--- config.mk ---
export PLATFORM = ihp-sg13g2
export DESIGN_NAME = hex_segment_reader
export DESIGN_NICKNAME = d
export VERILOG_FILES = /design/src/rtl/hex_segment_reader.sv
export SDC_FILE = /design/constraint.sdc
export NUM_CORES = 1
export LEC_CHECK = 0
export ABC_AREA = 1
export BUFFER_PORTS_ARGS = -buffer_cell sg13g2_buf_2
export CAP_MARGIN = 20
export CORE_ASPECT_RATIO = 1.5
export CORE_UTILIZATION = 53
export DETAILED_ROUTE_END_ITERATION = 10
export MAX_ROUTING_LAYER = Metal4
export PLACE_DENSITY = 0.77
export SLEW_MARGIN = 30
export SYNTH_ARGS = -nofsm -noshare
export SYNTH_HDL_FRONTEND = slang
export SYNTH_SLANG_ARGS = --single-unit
--- constraint.sdc ---
create_clock -name clk -period 1.2 [get_ports clk]
set_input_delay 0.18 -clock clk [delete_from_list [all_inputs] [get_ports clk]]
set_output_delay 0.18 -clock clk [all_outputs]
set_load 0.05 [all_outputs]
--- src/rtl/hex_segment_reader.sv ---
// ---------------------------------------------------------------------------
// hex_segment_reader
//   Reads back what the six active-low seven-segment buses (DE10-Lite layout)
//   are showing. All 48 segment bits are registered every clock, a settle
//   counter filters transients, and a stable pattern is decoded into six
//   4-bit digits plus per-display DP / blank / invalid flags. The update
//   output pulses for one cycle when a capture changes the held outputs.
//
// Ports
//   clk       in   1   system clock, rising edge
//   reset_n   in   1   asynchronous active-low reset
//   en        in   1   1 = reader active, 0 = hold outputs and go idle
//   hex0..5   in   8   segment bytes, active-low, bit0=a .. bit6=g, bit7=DP
//   digits    out  24  digit i in [4i+3:4i], hex0 -> [3:0]
//   dp        out  6   bit i = DP lit on hexi
//   blank     out  6   bit i = hexi segments all off
//   invalid   out  6   bit i = hexi pattern not a hex glyph
//   valid     out  1   a capture has happened since reset
//   update    out  1   one-cycle pulse when captured outputs change
//   dbgState  out  2   current FSM state (IDLE=0 SETTLE=1 CAPTURE=2 STABLE=3)
//
// Handshake: there is no flow control. update is a single-cycle strobe that
// is high in the cycle right after the outputs were reloaded with a changed
// value; outputs are stable between strobes and may be sampled any time
// while valid is high.
// ---------------------------------------------------------------------------
module hex_segment_reader #(
  parameter int STABLE_CYCLES = 4,
  parameter int CNT_W         = 3
) (
  input  logic        clk,
  input  logic        reset_n,
  input  logic        en,
  input  logic [7:0]  hex0,
  input  logic [7:0]  hex1,
  input  logic [7:0]  hex2,
  input  logic [7:0]  hex3,
  input  logic [7:0]  hex4,
  input  logic [7:0]  hex5,
  output logic [23:0] digits,
  output logic [5:0]  dp,
  output logic [5:0]  blank,
  output logic [5:0]  invalid,
  output logic        valid,
  output logic        update,
  output logic [1:0]  dbgState
);

  typedef enum logic [1:0] {
    IDLE    = 2'd0,
    SETTLE  = 2'd1,
    CAPTURE = 2'd2,
    STABLE  = 2'd3
  } readerState;

  localparam logic [CNT_W-1:0] CNT_LAST = CNT_W'(STABLE_CYCLES - 1);

  readerState        state;
  readerState        stateNext;
  logic [CNT_W-1:0]  cnt;
  logic [CNT_W-1:0]  cntNext;
  logic              loadNow;

  logic [47:0] hexBus;
  logic [47:0] s;
  logic [47:0] prev;

  logic [23:0] decDigits;
  logic [5:0]  decDp;
  logic [5:0]  decBlank;
  logic [5:0]  decInvalid;
  logic        outChanged;

  assign hexBus   = {hex5, hex4, hex3, hex2, hex1, hex0};
  assign dbgState = state;

  // Segment pattern (active-low, g..a) to {invalid, blank, digit}.
  function automatic logic [5:0] decodeSeg(input logic [6:0] seg);
    logic [5:0] r;
    r = 6'b0;
    case (seg)
      7'h40: r[3:0] = 4'h0;
      7'h79: r[3:0] = 4'h1;
      7'h24: r[3:0] = 4'h2;
      7'h30: r[3:0] = 4'h3;
      7'h19: r[3:0] = 4'h4;
      7'h12: r[3:0] = 4'h5;
      7'h02: r[3:0] = 4'h6;
      7'h78: r[3:0] = 4'h7;
      7'h00: r[3:0] = 4'h8;
      7'h10: r[3:0] = 4'h9;
      7'h08: r[3:0] = 4'hA;
      7'h03: r[3:0] = 4'hB;
      7'h46: r[3:0] = 4'hC;
      7'h21: r[3:0] = 4'hD;
      7'h06: r[3:0] = 4'hE;
      7'h0E: r[3:0] = 4'hF;
      7'h7F: r[4]   = 1'b1;
      default: r[5] = 1'b1;
    endcase
    return r;
  endfunction

  // Input sampling stage. Reset value is "all segments off" so a blank
  // display does not look like a change right after reset.
  always_ff @(posedge clk or negedge reset_n) begin
    if (!reset_n) begin
      s    <= '1;
      prev <= '1;
    end else begin
      s    <= hexBus;
      prev <= s;
    end
  end

  // Decode of the currently sampled bytes; DP never affects the digit.
  always_comb begin
    logic [5:0] d;
    decDigits  = '0;
    decDp      = '0;
    decBlank   = '0;
    decInvalid = '0;
    d          = '0;
    for (int i = 0; i < 6; i++) begin
      d                  = decodeSeg(s[8*i +: 7]);
      decDigits[4*i +: 4] = d[3:0];
      decBlank[i]        = d[4];
      decInvalid[i]      = d[5];
      decDp[i]           = ~s[8*i + 7];
    end
  end

  assign outChanged = (decDigits != digits) || (decDp != dp) ||
                      (decBlank != blank) || (decInvalid != invalid);

  // State register
  always_ff @(posedge clk or negedge reset_n) begin
    if (!reset_n) begin
      state <= IDLE;
      cnt   <= '0;
    end else begin
      state <= stateNext;
      cnt   <= cntNext;
    end
  end

  // Next-state logic. Outputs are loaded on the edge that enters CAPTURE,
  // so update is visible during the CAPTURE cycle itself.
  always_comb begin
    stateNext = state;
    cntNext   = cnt;
    loadNow   = 1'b0;
    case (state)
      IDLE: begin
        if (en) begin
          stateNext = SETTLE;
          cntNext   = '0;
        end
      end
      SETTLE: begin
        if (!en) begin
          stateNext = IDLE;
        end else if (s != prev) begin
          cntNext = '0;
        end else if (cnt == CNT_LAST) begin
          stateNext = CAPTURE;
          loadNow   = 1'b1;
        end else begin
          cntNext = cnt + CNT_W'(1);
        end
      end
      CAPTURE: begin
        stateNext = en ? STABLE : IDLE;
      end
      STABLE: begin
        if (!en) begin
          stateNext = IDLE;
        end else if (s != prev) begin
          stateNext = SETTLE;
          cntNext   = '0;
        end
      end
      default: stateNext = IDLE;
    endcase
  end

  // Held outputs; they only change on a capture.
  always_ff @(posedge clk or negedge reset_n) begin
    if (!reset_n) begin
      digits  <= '0;
      dp      <= '0;
      blank   <= '0;
      invalid <= '0;
      valid   <= 1'b0;
      update  <= 1'b0;
    end else begin
      update <= 1'b0;
      if (loadNow) begin
        digits  <= decDigits;
        dp      <= decDp;
        blank   <= decBlank;
        invalid <= decInvalid;
        valid   <= 1'b1;
        update  <= !valid || outChanged;
      end
    end
  end

endmodule

* Word level (Yosys, flattened, before mapping)
Cells that the tools add are included.
** Storage, ports and cells
- Flip-flop bits (word level) :: 145
- Memories kept :: 0
- RAM bits :: 0
- Bits in read-only memories :: 0
- Latch bits :: 0
- Input port bits :: 51
** Cells by class
- Add/sub/neg operators :: 1
- Magnitude comparators :: 0
- Shift-type cells :: 0
- Reduce and logical (&&, ||, !) cells :: 21
- $mul :: 0
- Equality and inequality tests :: 113
- Divide/modulo/power cells :: 0
- Bitwise logic cells :: 6
- Mux-type cells :: 38
** Operators by type and width (count)
- $pmux 4 s15 :: 6
- $eq 7x7->1 const B :: 30
- $eq 7x5->1 const B :: 18
- $eq 7x6->1 const B :: 18
- $reduce_or 17->1 :: 6
- $eq 7x2->1 const B :: 12
- $eq 7x4->1 const B :: 12
- $ne 48x48->1 :: 1
- $eq 7x3->1 const B :: 6
- $logic_not 7->1 :: 6
- $ne 24x24->1 :: 1
- $mux 3 :: 6
- $ne 6x6->1 :: 3
- $mux 1 :: 17
- $mux 2 :: 7
- $ne 3x3->1 const B :: 4
- $pmux 3 s3 :: 1
- $ne 2x2->1 const B :: 4
- $pmux 2 s4 :: 1
- $not 1->1 :: 6
- $reduce_and 6->1 :: 1
- $eq 2x2->1 const B :: 2
- $logic_or 1x1->1 :: 4
- $reduce_and 4->1 :: 1
- other kinds (6) :: 6

* Logic depth before layout (Yosys ltp)
Gate-level depths: netlist of run 1.
- Depth after elaboration :: 8
- Depth in mapped cells :: 17
- Mapped depth without buffers :: 16

* Worst setup path after synthesis of run 1
Ideal clock, no wire load.
- Kind :: reg-to-reg
- Start :: reg s[2]
- End :: reg invalid[4]
- Arrival :: 1211 ps
- Cell stages (with the launch flop) :: 16
- Buffers on the path :: 3
- Setup time :: 129 ps
- Clock period less this slack :: 1340 ps
- Setup slack :: -140 ps
- Cells stage by stage :: dfrbpq_1 -> buf_16 -> inv_8 -> a22oi_1 -> nand3_1 -> nor2_1 -> nand2_1 -> nor2_2 -> nand2_2 -> nor2b_2 -> buf_8 -> nand3_1 -> inv_2 -> nand2_2 -> buf_8 -> o21ai_1
** On the way
- Word-level cells in the longest chain between the ends :: 4
** Ends and longest elaborated chain
- from (decl) :: line 65 : logic [47:0] s;
- from (signal assigned) :: line 111 : s <= hexBus;
- $ne 48x48->1 :: line 163 : end else if (s != prev) begin
- $mux 1 :: line 163
- $mux 1 :: line 161 : if (!en) begin
- $mux 1 :: line 153 : case (state)
- to (signal assigned) :: line 202 : invalid <= decInvalid;
- to (decl) :: line 43 : output logic [5:0] invalid,
No other way between the ends.
A chain may end at the register's enable or synchronous reset.

* Worst setup path in the final report of run 1
- Start :: reg s[37]
- End :: reg blank[4]
** On the way
- Word-level cells in the longest chain between the ends :: 4
- Elaborated cells between the ends (all ways) :: 6
- Classes of those cells :: eq/ne: 2; mux: 4
** Ends and longest elaborated chain
- $ne 48x48->1 :: line 163
- $mux 1 :: line 163
- $mux 1 :: line 161
- $mux 1 :: line 153
- to (signal assigned) :: line 201 : blank <= decBlank;
- to (decl) :: line 42 : output logic [5:0] blank,
Several ways; a longest one is shown, not always the timed one.

==> reports/results.ini, run 1 <==
[run_status]
outcome = finished with violations
violations = fanout limit, setup timing

[synth]
synth.most_common_cell = nand2_1
synthCells = 1152
synth.area.mux_share_pct = 1.26
synth_top_flop_cell = dfrbpq_1
syn_area_per_cell_um2 = 13.8
synth_comb_area_leader = simple AND/OR/NAND/NOR gates
yosysTopAreaCell = dfrbpq_1
synth_compound_area_share_pct = 3.26
yosys.area_share.simple_pct = 33.9
synth-xor-area-share_pct = 5.04
synth.net_count = 1203
synth_seq_cells = 145
synth.area.top_cells = dfrbpq_1 45%, nand2_1 14%, nor2_1 11%
synth.distinct_cells = 30
synth_commonest_cells = 296 x nand2_1, 230 x nor2_1, 149 x inv_1
seq_area_frac_synth_pct = 44.8
synth_area_um2 = 15800
yosys.area.top_type_share_pct = 44.8
yosysWarnings = 1

[worst_setup_path]
cp_data_required_time_ns = 1.46
crit_path_end_kind = register
cp.arrival_ns = 1.82
path_max_fanout = 8
path_cells = buf_8 -> xor2_1 -> nor4_2 -> nand2_2 -> nor2_2 -> nand2_2 -> nor2b_2 -> nand3_1 -> buf_2 -> buf_8 -> mux2_1
worstSetupPathType = register to register
critPathSlowestCell = dfrbpq_2
critPathLaunchType = register
max_stage_delay_ns = 0.20

[timing]
drv_slew = 0
post-route-period-util_pct = 130
finalClockSkew_ns = 0.0165
finalHoldViolations = 0
rsz0062_at_grt = yes
setup_ws_ns = -0.366
tightest_slew_ns = 0.231
fin_crit_ns = 1.57
maxSlewHeadroom_pct = 90.8
finalSetupViolCount = 49
final.setup.tns_ns = -16.35
fmax_ghz = 0.639
drv_fanout = 1

[floorplan]
row_count = 55
core_area_um2 = 29200
ios = 97
die_y_um = 247
num_tap_cells = 0
start_util_pct = 54.2
die_area_um2 = 43500
die_w_um = 176

[grt]
antenna_found_initial = 0
grt_busiest_layer = Metal2
grtUsagemetal3_pct = 13.9
grtUsagemetal4_pct = 0.573
grt_max_degree = 17
grt_pass1_vias = 8294
grt_use_metal2_pct = 30.9
track_usage_pct = 15.0
grt_pass1_wl_mm = 54.5
grt_overflow = 0

[power]
p_switching_mw = 2.50
pwr_density_cell_nw_per_um2 = 644
ir_drop_mv = 11.8
pwr-share-comb_pct = 8.3
swShare_pct = 18.5
p_int_mw = 11.0
power_frac_seq_pct = 49.0
p_clk_share_pct = 42.7
p_leak_nw = 681

[clock_network]
htreeDepth = 5
cts_buffers = 49
clk_latency_ns = 0.37
clock_path_buffers = 3
cts_tree = built
clk_pin_slew_worst_paths_ns = 0.03
cts_root_buf = buf_8
cts_sinks = 145

[finish]
multiInputGateArea_um2 = 7110
antenna_cells = 0
stdcell_count = 1614
synthToLayoutAreaGrowth_pct = 32.5
drive_gt1_share_pct = 20.8
register_area_um2 = 7130
nets = 1652
stdcell_area_um2 = 21000
final.fill_count = 1360
utilization_pct = 71.8

[placement]
dpl.hpwl_mm = 26.4
gp_congestion = 0.617
dp_slack_ns = -0.428
portBuffers = 96
placed_area_um2 = 18100
placed_cells = 1484

[drt]
drt-initial-drc-count = 761
viasPerCell = 5.46
post_drt_wl_per_cell_um = 21.5
drc = 0
vias = 8807
ant_nets = 0
firstDrtPassIters = 5
wl_mm = 34.7

[job]
maxCapViolations = 0

[worst_hold_path]
hold_path.class = input port to register

==> worst paths after layout <==
check,cells after the start,startpoint,slack (ns),to
hold / removal,3,en,0.06,dbgState[1]$_DFFE_PN0P_
setup reg to reg,11,s[37]$_DFF_PN1_,-0.37,blank[4]$_DFFE_PN0P_
min in group asynchronous,1,reset_n,0.09,prev[33]$_DFF_PN1_
setup / recovery,11,s[37]$_DFF_PN1_,-0.37,blank[4]$_DFFE_PN0P_
max in group asynchronous,3,reset_n,0.67,prev[13]$_DFF_PN1_
hold reg to reg,0,s[19]$_DFF_PN1_,0.25,prev[19]$_DFF_PN1_
==> layer usage <==
metal   routed length (µm)  share of wire (%)
Metal2               19300                 56
Metal3               12600                 36
Metal4                2830                8.2
Metal5                   0                  0
==> power groups by stage <==
| stage | Sequential, mW | Clock (mW) | Combinational (mW) |
|---|---|---|---|
| final | 6.62 | 5.77 | 1.12 |
| after global placement | 6.65 | 0 | 0.950 |
| after detailed placement | 6.66 | 0 | 0.968 |
| after global routing | 6.64 | 6.04 | 1.24 |
| after CTS | 6.63 | 5.79 | 1.11 |
| after floorplan | 6.68 | 0 | 0.563 |
==> final cells by class <==
cell class                      instances  area share, %
Inverter                              160           4.43
Sequential cell                       145           34.0
Clock inverter                         15          0.389
Timing Repair Buffer                  445           20.2
Multi-Input combinational cell        800           33.9
Clock buffer                           49           7.17
==> worst max-delay path: cells and delay by family, from the launching register on <==
kind                      cells  cell delay (ns)
xor gates and xnor gates      1             0.12
and+or+nand+nor               6             0.66
DFF                           1             0.20
buffers and inverters         3             0.34
muxes                         1             0.13
==> state kept, by name, summed over array words and instances (netlist names) <==
name	cells
prev	48
s	48
digits	24
blank	6
dp	6
invalid	6
cnt	3
dbgState	2
update	1
valid	1
==> stage by stage <==
step / total power [mW] / hold slack [ns]
finish: 13.5 / 0.0577
global route: 13.9 / 0.0456
CTS: 13.5 / 0.0397
detailed placement: 7.62 / 0.245
global placement: 7.60 / 0.245
floorplan: 7.24 / 0.195
==> cell families (layout without fill, tap and decap cells) <==
kind of cell	count (synthesis)	after routing
buffers and inverters	207	669
DFF	145	145
muxes	11	11
and+or+nand+nor	678	678
xor gates and xnor gates	55	55
AOI/OAI and AO/OA	56	56
==> cells in the final DEF (no fill, tap or decap) <==
| master | Yosys | final |
|---|---|---|
| buf_8 | 27 | 51 |
| nor2b_2 | 2 | 5 |
| buf_4 | 15 | 4 |
| xor2_1 | 29 | 29 |
| inv_4 | 1 | 1 |
| nand2b_1 | 8 | 8 |
| buf_1 | 1 | 238 |
| nor2_2 | 12 | 46 |
| nor2_1 | 230 | 196 |
| inv_1 | 149 | 162 |
| a22oi_1 | 5 | 5 |
| mux2_1 | 11 | 11 |
| nor3_1 | 25 | 23 |
| nor2b_1 | 8 | 5 |
| a21oi_1 | 33 | 31 |
| and2_1 | 5 | 5 |
| o21ai_1 | 18 | 18 |
| nand4_1 | 6 | 6 |
| nand3_1 | 53 | 53 |
| nand2_2 | 21 | 38 |
| dlygate4sd3_1 | 0 | 48 |
| nand3b_1 | 4 | 4 |
| inv_2 | 8 | 9 |
| dfrbpq_1 | 145 | 131 |
| xnor2_1 | 26 | 26 |
| dfrbpq_2 | 0 | 14 |
| nand2_1 | 296 | 279 |
| nor3_2 | 3 | 5 |
| a21oi_2 | 0 | 2 |
| inv_8 | 2 | 3 |
| buf_2 | 3 | 137 |
| buf_16 | 1 | 16 |
| nor4_2 | 5 | 5 |
==> what timing repair did <==
| item | in CTS | in global routing |
|---|---|---|
| resized for setup | 77 | 24 |
| setup buffers | 16 | 5 |
| pin swaps | 26 | 20 |
| hold buffers | 48 | 0 |
| setup endpoints to repair | 49 | 49 |
| endpoints found under the hold margin | 48 | 0 |
(Power assumes the default switching activity.)
==> run 2, diff against run 1 <==
--- a/config.mk
+++ b/config.mk
@@ -7,12 +7,12 @@
 export LEC_CHECK = 0
 export ABC_AREA = 1
 export BUFFER_PORTS_ARGS = -buffer_cell sg13g2_buf_2
-export CAP_MARGIN = 20
 export CORE_ASPECT_RATIO = 1.5
 export CORE_UTILIZATION = 53
 export DETAILED_ROUTE_END_ITERATION = 10
 export MAX_ROUTING_LAYER = Metal4
 export PLACE_DENSITY = 0.77
+export RECOVER_POWER = 50
 export SLEW_MARGIN = 30
 export SYNTH_ARGS = -nofsm -noshare
 export SYNTH_HDL_FRONTEND = slang
==> reports/results.ini, run 2 (same netlist as run 1, synthesis figures left out) <==
[clock_network]
htreeDepth = 5
cts_root_buf = buf_8
cts_sinks = 145
clk_pin_slew_worst_paths_ns = 0.03
cts_tree = built
clock_path_buffers = 3
cts_buffers = 49
clk_latency_ns = 0.37

[grt]
track_usage_pct = 15.0
grt_overflow = 0
grt_pass1_wl_mm = 54.5
grt_max_degree = 17
antenna_found_initial = 0
grt_pass1_vias = 8294

[finish]
final_cell_mix = 279 x nand2_1, 250 x buf_1, 196 x nor2_1
layout_commonest_cell = nand2_1
drive_gt1_share_pct = 19.8
synthToLayoutAreaGrowth_pct = 32.2
top_regs = prev (48), s (48), digits (24)
nets = 1652
antenna_cells = 0
utilization_pct = 71.6

[drt]
wl_mm = 34.8
wl_metal4_mm = 2.54
viasPerCell = 5.46
drt-initial-drc-count = 718
route.metal3.wl_mm = 12.6
wl_metal2_mm = 19.6
vias = 8819
firstDrtPassIters = 5
post_drt_wl_per_cell_um = 21.5
drc = 0
ant_nets = 0

[floorplan]
ios = 97
num_tap_cells = 0
start_util_pct = 54.2
die_w_um = 176
row_count = 55
die_y_um = 247
die_area_um2 = 43500
core_area_um2 = 29200

[power]
swShare_pct = 18.6
p_switching_mw = 2.51
finalPower_mw = 13.5
power_frac_seq_pct = 49.0
p_clk_share_pct = 42.8
pwr-share-comb_pct = 8.2
ir_drop_mv = 11.8
p_int_mw = 11.0
p_leak_nw = 681
pwr_density_cell_nw_per_um2 = 645

[timing]
tightest_slew_ns = 0.264
fin_crit_ns = 1.58
finalHoldViolations = 0
rsz0062_at_grt = yes
setup_ws_ns = -0.378
post-route-period-util_pct = 132
finalSetupViolCount = 49
drv_fanout = 1
finalClockSkew_ns = 0.0156
fmax_ghz = 0.634
maxSlewHeadroom_pct = 89.5
drv_slew = 0

[worst_setup_path]
max_stage_delay_ns = 0.20
crit_path_end_kind = register
path_delay_family = simple AND/OR/NAND/NOR gates
worstSetupPathType = register to register
rr_worst_depth = 11
cp_num_buf_inv = 3
cp_data_required_time_ns = 1.46
path_max_fanout = 8
critPathLaunchType = register
path_depth = 11
path_cells = buf_8 -> xor2_1 -> nor4_2 -> nand2_2 -> nor2_2 -> nand2_2 -> nor2b_2 -> nand3_1 -> buf_2 -> buf_8 -> mux2_1
critPathSlowestCell = dfrbpq_2
cp.arrival_ns = 1.83

[placement]
gp_congestion = 0.617
portBuffers = 96
dp_slack_ns = -0.428
dpl.hpwl_mm = 26.4

[worst_hold_path]
hold_path.class = input port to register
min_path_cells = 3

[job]
maxCapViolations = 0

[run_status]
violations = fanout limit, setup timing
outcome = finished with violations

==> run 2: cell types whose count changed in the layout (fill, tap and decap cells not counted) <==
cell      change
buf_8         -1
buf_4         -1
buf_2        -10
dfrbpq_2      -4
dfrbpq_1      +4
buf_1        +12
==> run 2: metrics by stage <==
step | cells | hold slack, ns | instance area [µm²] | TNS (ns)
floorplan | 1152 | 0.195 | 15900 | -4.32
global placement | 1484 | 0.245 | 18100 | -16.41
detailed placement | 1484 | 0.245 | 18100 | -18.88
CTS | 1611 | 0.0397 | 20900 | -15.39
global route | 1614 | 0.0456 | 20900 | -21.02
finish | 1614 | 0.0510 | 20900 | -16.96
==> run 2: power by group through the flow <==
stage / Combinational [mW] / Clock (mW) / Sequential (mW)
6_report: 1.11 / 5.78 / 6.62
5_1_grt: 1.23 / 6.04 / 6.63
4_1_cts: 1.11 / 5.79 / 6.63
3_5_place_dp: 0.968 / 0 / 6.66
3_3_place_gp: 0.950 / 0 / 6.65
2_1_floorplan: 0.563 / 0 / 6.68
==> run 2: worst min-delay path, stage by stage <==
cell and delay, ns:
buf_2 0.09, nand4_1 0.06, nand2_1 0.05
==> run 2: final timing paths <==
check | start | end | slack [ns]
setup / recovery | s[37]$_DFF_PN1_ | blank[4]$_DFFE_PN0P_ | -0.38
hold / removal | en | dbgState[1]$_DFFE_PN0P_ | 0.05
setup reg to reg | s[37]$_DFF_PN1_ | blank[4]$_DFFE_PN0P_ | -0.38
hold reg to reg | s[6]$_DFF_PN1_ | prev[6]$_DFF_PN1_ | 0.25
max in group asynchronous | reset_n | s[9]$_DFF_PN1_ | 0.47
min in group asynchronous | reset_n | prev[33]$_DFF_PN1_ | 0.17
==> run 2: metal layers <==
metal	track usage [%]	vias up	part of all wire, %
Metal5	-	-	0
Metal4	0.573	0	7.3
Metal3	13.9	401	36
Metal2	30.9	3888	56
Metal1	-	4530	-
==> run 2: what timing repair did <==
item                       in CTS  in global routing
pin swaps                      26                 20
hold buffers                   48                  0
setup endpoints to repair      49                 49
resized for setup              77                 24
setup buffers                  16                  5
hold endpoints to repair       48                  0
==> run 2: final cells by class <==
cell class              count  area [µm²]
multi-input cells         800        7110
repair buffers            445        4190
clock inverters            15        81.6
fillers                  1371        8300
inverters                 160         931
clock buffers              49        1500
flip-flops and latches    145        7120
==> run 3, diff against run 2 <==
--- a/config.mk
+++ b/config.mk
@@ -5,13 +5,12 @@
 export SDC_FILE = /design/constraint.sdc
 export NUM_CORES = 1
 export LEC_CHECK = 0
-export ABC_AREA = 1
 export BUFFER_PORTS_ARGS = -buffer_cell sg13g2_buf_2
 export CORE_ASPECT_RATIO = 1.5
 export CORE_UTILIZATION = 53
 export DETAILED_ROUTE_END_ITERATION = 10
 export MAX_ROUTING_LAYER = Metal4
-export PLACE_DENSITY = 0.77
+export PLACE_DENSITY = 0.78
 export RECOVER_POWER = 50
 export SLEW_MARGIN = 30
 export SYNTH_ARGS = -nofsm -noshare
==> reports/results.ini, run 3 <==
[synth]
synth_seq_cells = 145
seq_area_frac_synth_pct = 50.1
synth.distinct_cells = 37
synth.net_count = 850
synth_area_um2 = 14200
synth_top_flop_cell = dfrbpq_1
synth_commonest_cells = 145 x dfrbpq_1, 76 x xnor2_1, 69 x inv_1
syn_area_per_cell_um2 = 17.8
yosysTopAreaCell = dfrbpq_1
synthCells = 799
synth.most_common_cell = dfrbpq_1
yosys.area.top_type_share_pct = 50.1
synth.area.top_cells = dfrbpq_1 50%, xnor2_1 7.8%, buf_8 3.5%
yosysWarnings = 1

[timing]
finalClockSkew_ns = 0.0156
drv_slew = 0
post-route-period-util_pct = 146
setup_ws_ns = -0.557
maxSlewHeadroom_pct = 88.4
final.setup.tns_ns = -21.90
finalHoldViolations = 0
fin_crit_ns = 1.76
tightest_slew_ns = 0.292
finalSetupViolCount = 49
fmax_ghz = 0.569
drv_fanout = 1
rsz0062_at_grt = yes

[finish]
top_regs = prev (48), s (48), digits (24)
utilization_pct = 75.2
antenna_cells = 0
drive_gt1_share_pct = 22.3
layout_commonest_cell = buf_1
final_cell_mix = 233 x buf_1, 144 x buf_2, 139 x dfrbpq_1
synthToLayoutAreaGrowth_pct = 38.6
nets = 1303

[worst_setup_path]
critPathLaunchType = register
path_cells = buf_4 -> nor3_2 -> nand2_2 -> nor4_2 -> buf_1 -> buf_1 -> buf_1 -> buf_1 -> nor2_1 -> nand3_1 -> xnor2_1 -> nor4_2 -> and4_1 -> a21oi_1
rr_worst_depth = 14
worstSetupPathType = register to register
cp_num_buf_inv = 5
path_depth = 14
cp.arrival_ns = 2.01
path_delay_family = simple AND/OR/NAND/NOR gates
max_stage_delay_ns = 0.23
cp_data_required_time_ns = 1.45
crit_path_end_kind = register
critPathSlowestCell = and4_1
path_max_fanout = 4
cpMostUsedCell = buf_1

[placement]
gp_congestion = 0.637
dp_slack_ns = -0.610
dpl.hpwl_mm = 23.3
portBuffers = 96

[drt]
vias = 7549
firstDrtPassIters = 5
viasPerCell = 5.97
post_drt_wl_per_cell_um = 26.2
drc = 0
drt-initial-drc-count = 524
wl_mm = 33.2
ant_nets = 0

[floorplan]
die_w_um = 169
die_area_um2 = 39700
num_tap_cells = 0
row_count = 52
ios = 97
start_util_pct = 54.3
core_area_um2 = 26100
die_y_um = 235

[clock_network]
cts_buffers = 49
clk_latency_ns = 0.37
cts_sinks = 145
cts_root_buf = buf_8
clock_path_buffers = 3
cts_tree = built
clk_pin_slew_worst_paths_ns = 0.03
htreeDepth = 5

[grt]
grt_pass1_wl_mm = 51.1
grt_pass1_vias = 7436
grt_overflow = 0
antenna_found_initial = 0
grt_max_degree = 17
track_usage_pct = 15.7

[run_status]
violations = fanout limit, setup timing
outcome = finished with violations

[power]
p_clk_share_pct = 42.7
p_int_mw = 11.1
p_switching_mw = 2.32
ir_drop_mv = 9.22
swShare_pct = 17.3
finalPower_mw = 13.4
pwr_density_cell_nw_per_um2 = 681
power_frac_seq_pct = 49.8
pwr-share-comb_pct = 7.5
p_leak_nw = 595

[job]
maxCapViolations = 0

[worst_hold_path]
hold_path.class = input port to async pin

[run 3: cell count changes in the layout (fill, tap and decap cells not counted), sizes merged, moves of 23 or more]
cell and change:
nand2 -255, nand3 -30, nor4 +23, nand4 +28, o21ai +34, nor2 -205
xnor2 +50, inv -91
[run 3: cell families (layout without fill, tap and decap cells)]
logic type	Yosys count	after routing	share of synthesized area [%]
simple gates	308	308	20.6
flops	145	145	50.1
buf+inv	121	587	9.27
compound gates	105	105	7.22
xor+xnor	99	99	10.1
mux	21	21	2.69
[run 3: path summary, 6_finish.rpt]
kind | startpoint | endpoint | slack, ns
max | s[19]$_DFF_PN1_ | update$_DFF_PN0_ | -0.56
min | reset_n | prev[22]$_DFF_PN1_ | 0.16
max reg2reg | s[19]$_DFF_PN1_ | update$_DFF_PN0_ | -0.56
min reg2reg | s[16]$_DFF_PN1_ | prev[16]$_DFF_PN1_ | 0.23
max in group asynchronous | reset_n | s[32]$_DFF_PN1_ | 0.35
min in group clk | s[16]$_DFF_PN1_ | prev[16]$_DFF_PN1_ | 0.23
[run 3: through the flow]
stage	instance area, µm²	hold slack (ns)	instances
2_1_floorplan	14300	0.210	799
3_3_place_gp	16700	0.224	1134
3_5_place_dp	16700	0.225	1135
4_1_cts	19500	0.115	1261
5_1_grt	19700	0.211	1265
6_report	19700	0.162	1265
[run 3: layout make-up]
class                           count  area (µm²)
Clock buffer                       49        1500
Multi-Input combinational cell    533        6060
Clock inverter                     15        81.6
Fill cell                        1011        6470
Sequential cell                   145        7110
Inverter                           69         376
Timing Repair Buffer              454        4530
[run 3: power by group through the flow]
stage	combinational, mW	sequential [mW]	clock [mW]
floorplan	0.476	6.70	0
global placement	0.816	6.70	0
detailed placement	0.837	6.71	0
CTS	0.977	6.67	5.73
global route	1.08	6.68	5.97
finish	0.999	6.67	5.72
[run 3: routing by layer]
metal	GRT usage, %	vias up	wire, µm
Metal5	-	-	0
Metal4	2.40	0	3270
Metal3	14.5	411	12200
Metal2	30.6	3404	17700
Metal1	-	3734	-
[run 3: timing repair]
action                                  in CTS  in global routing
hold buffers                                49                  0
endpoints found under the hold margin       50                  0
setup buffers                               14                  7
endpoints found under the setup margin      49                 49
gates resized for setup                     45                 41
pin swaps                                   26                 32
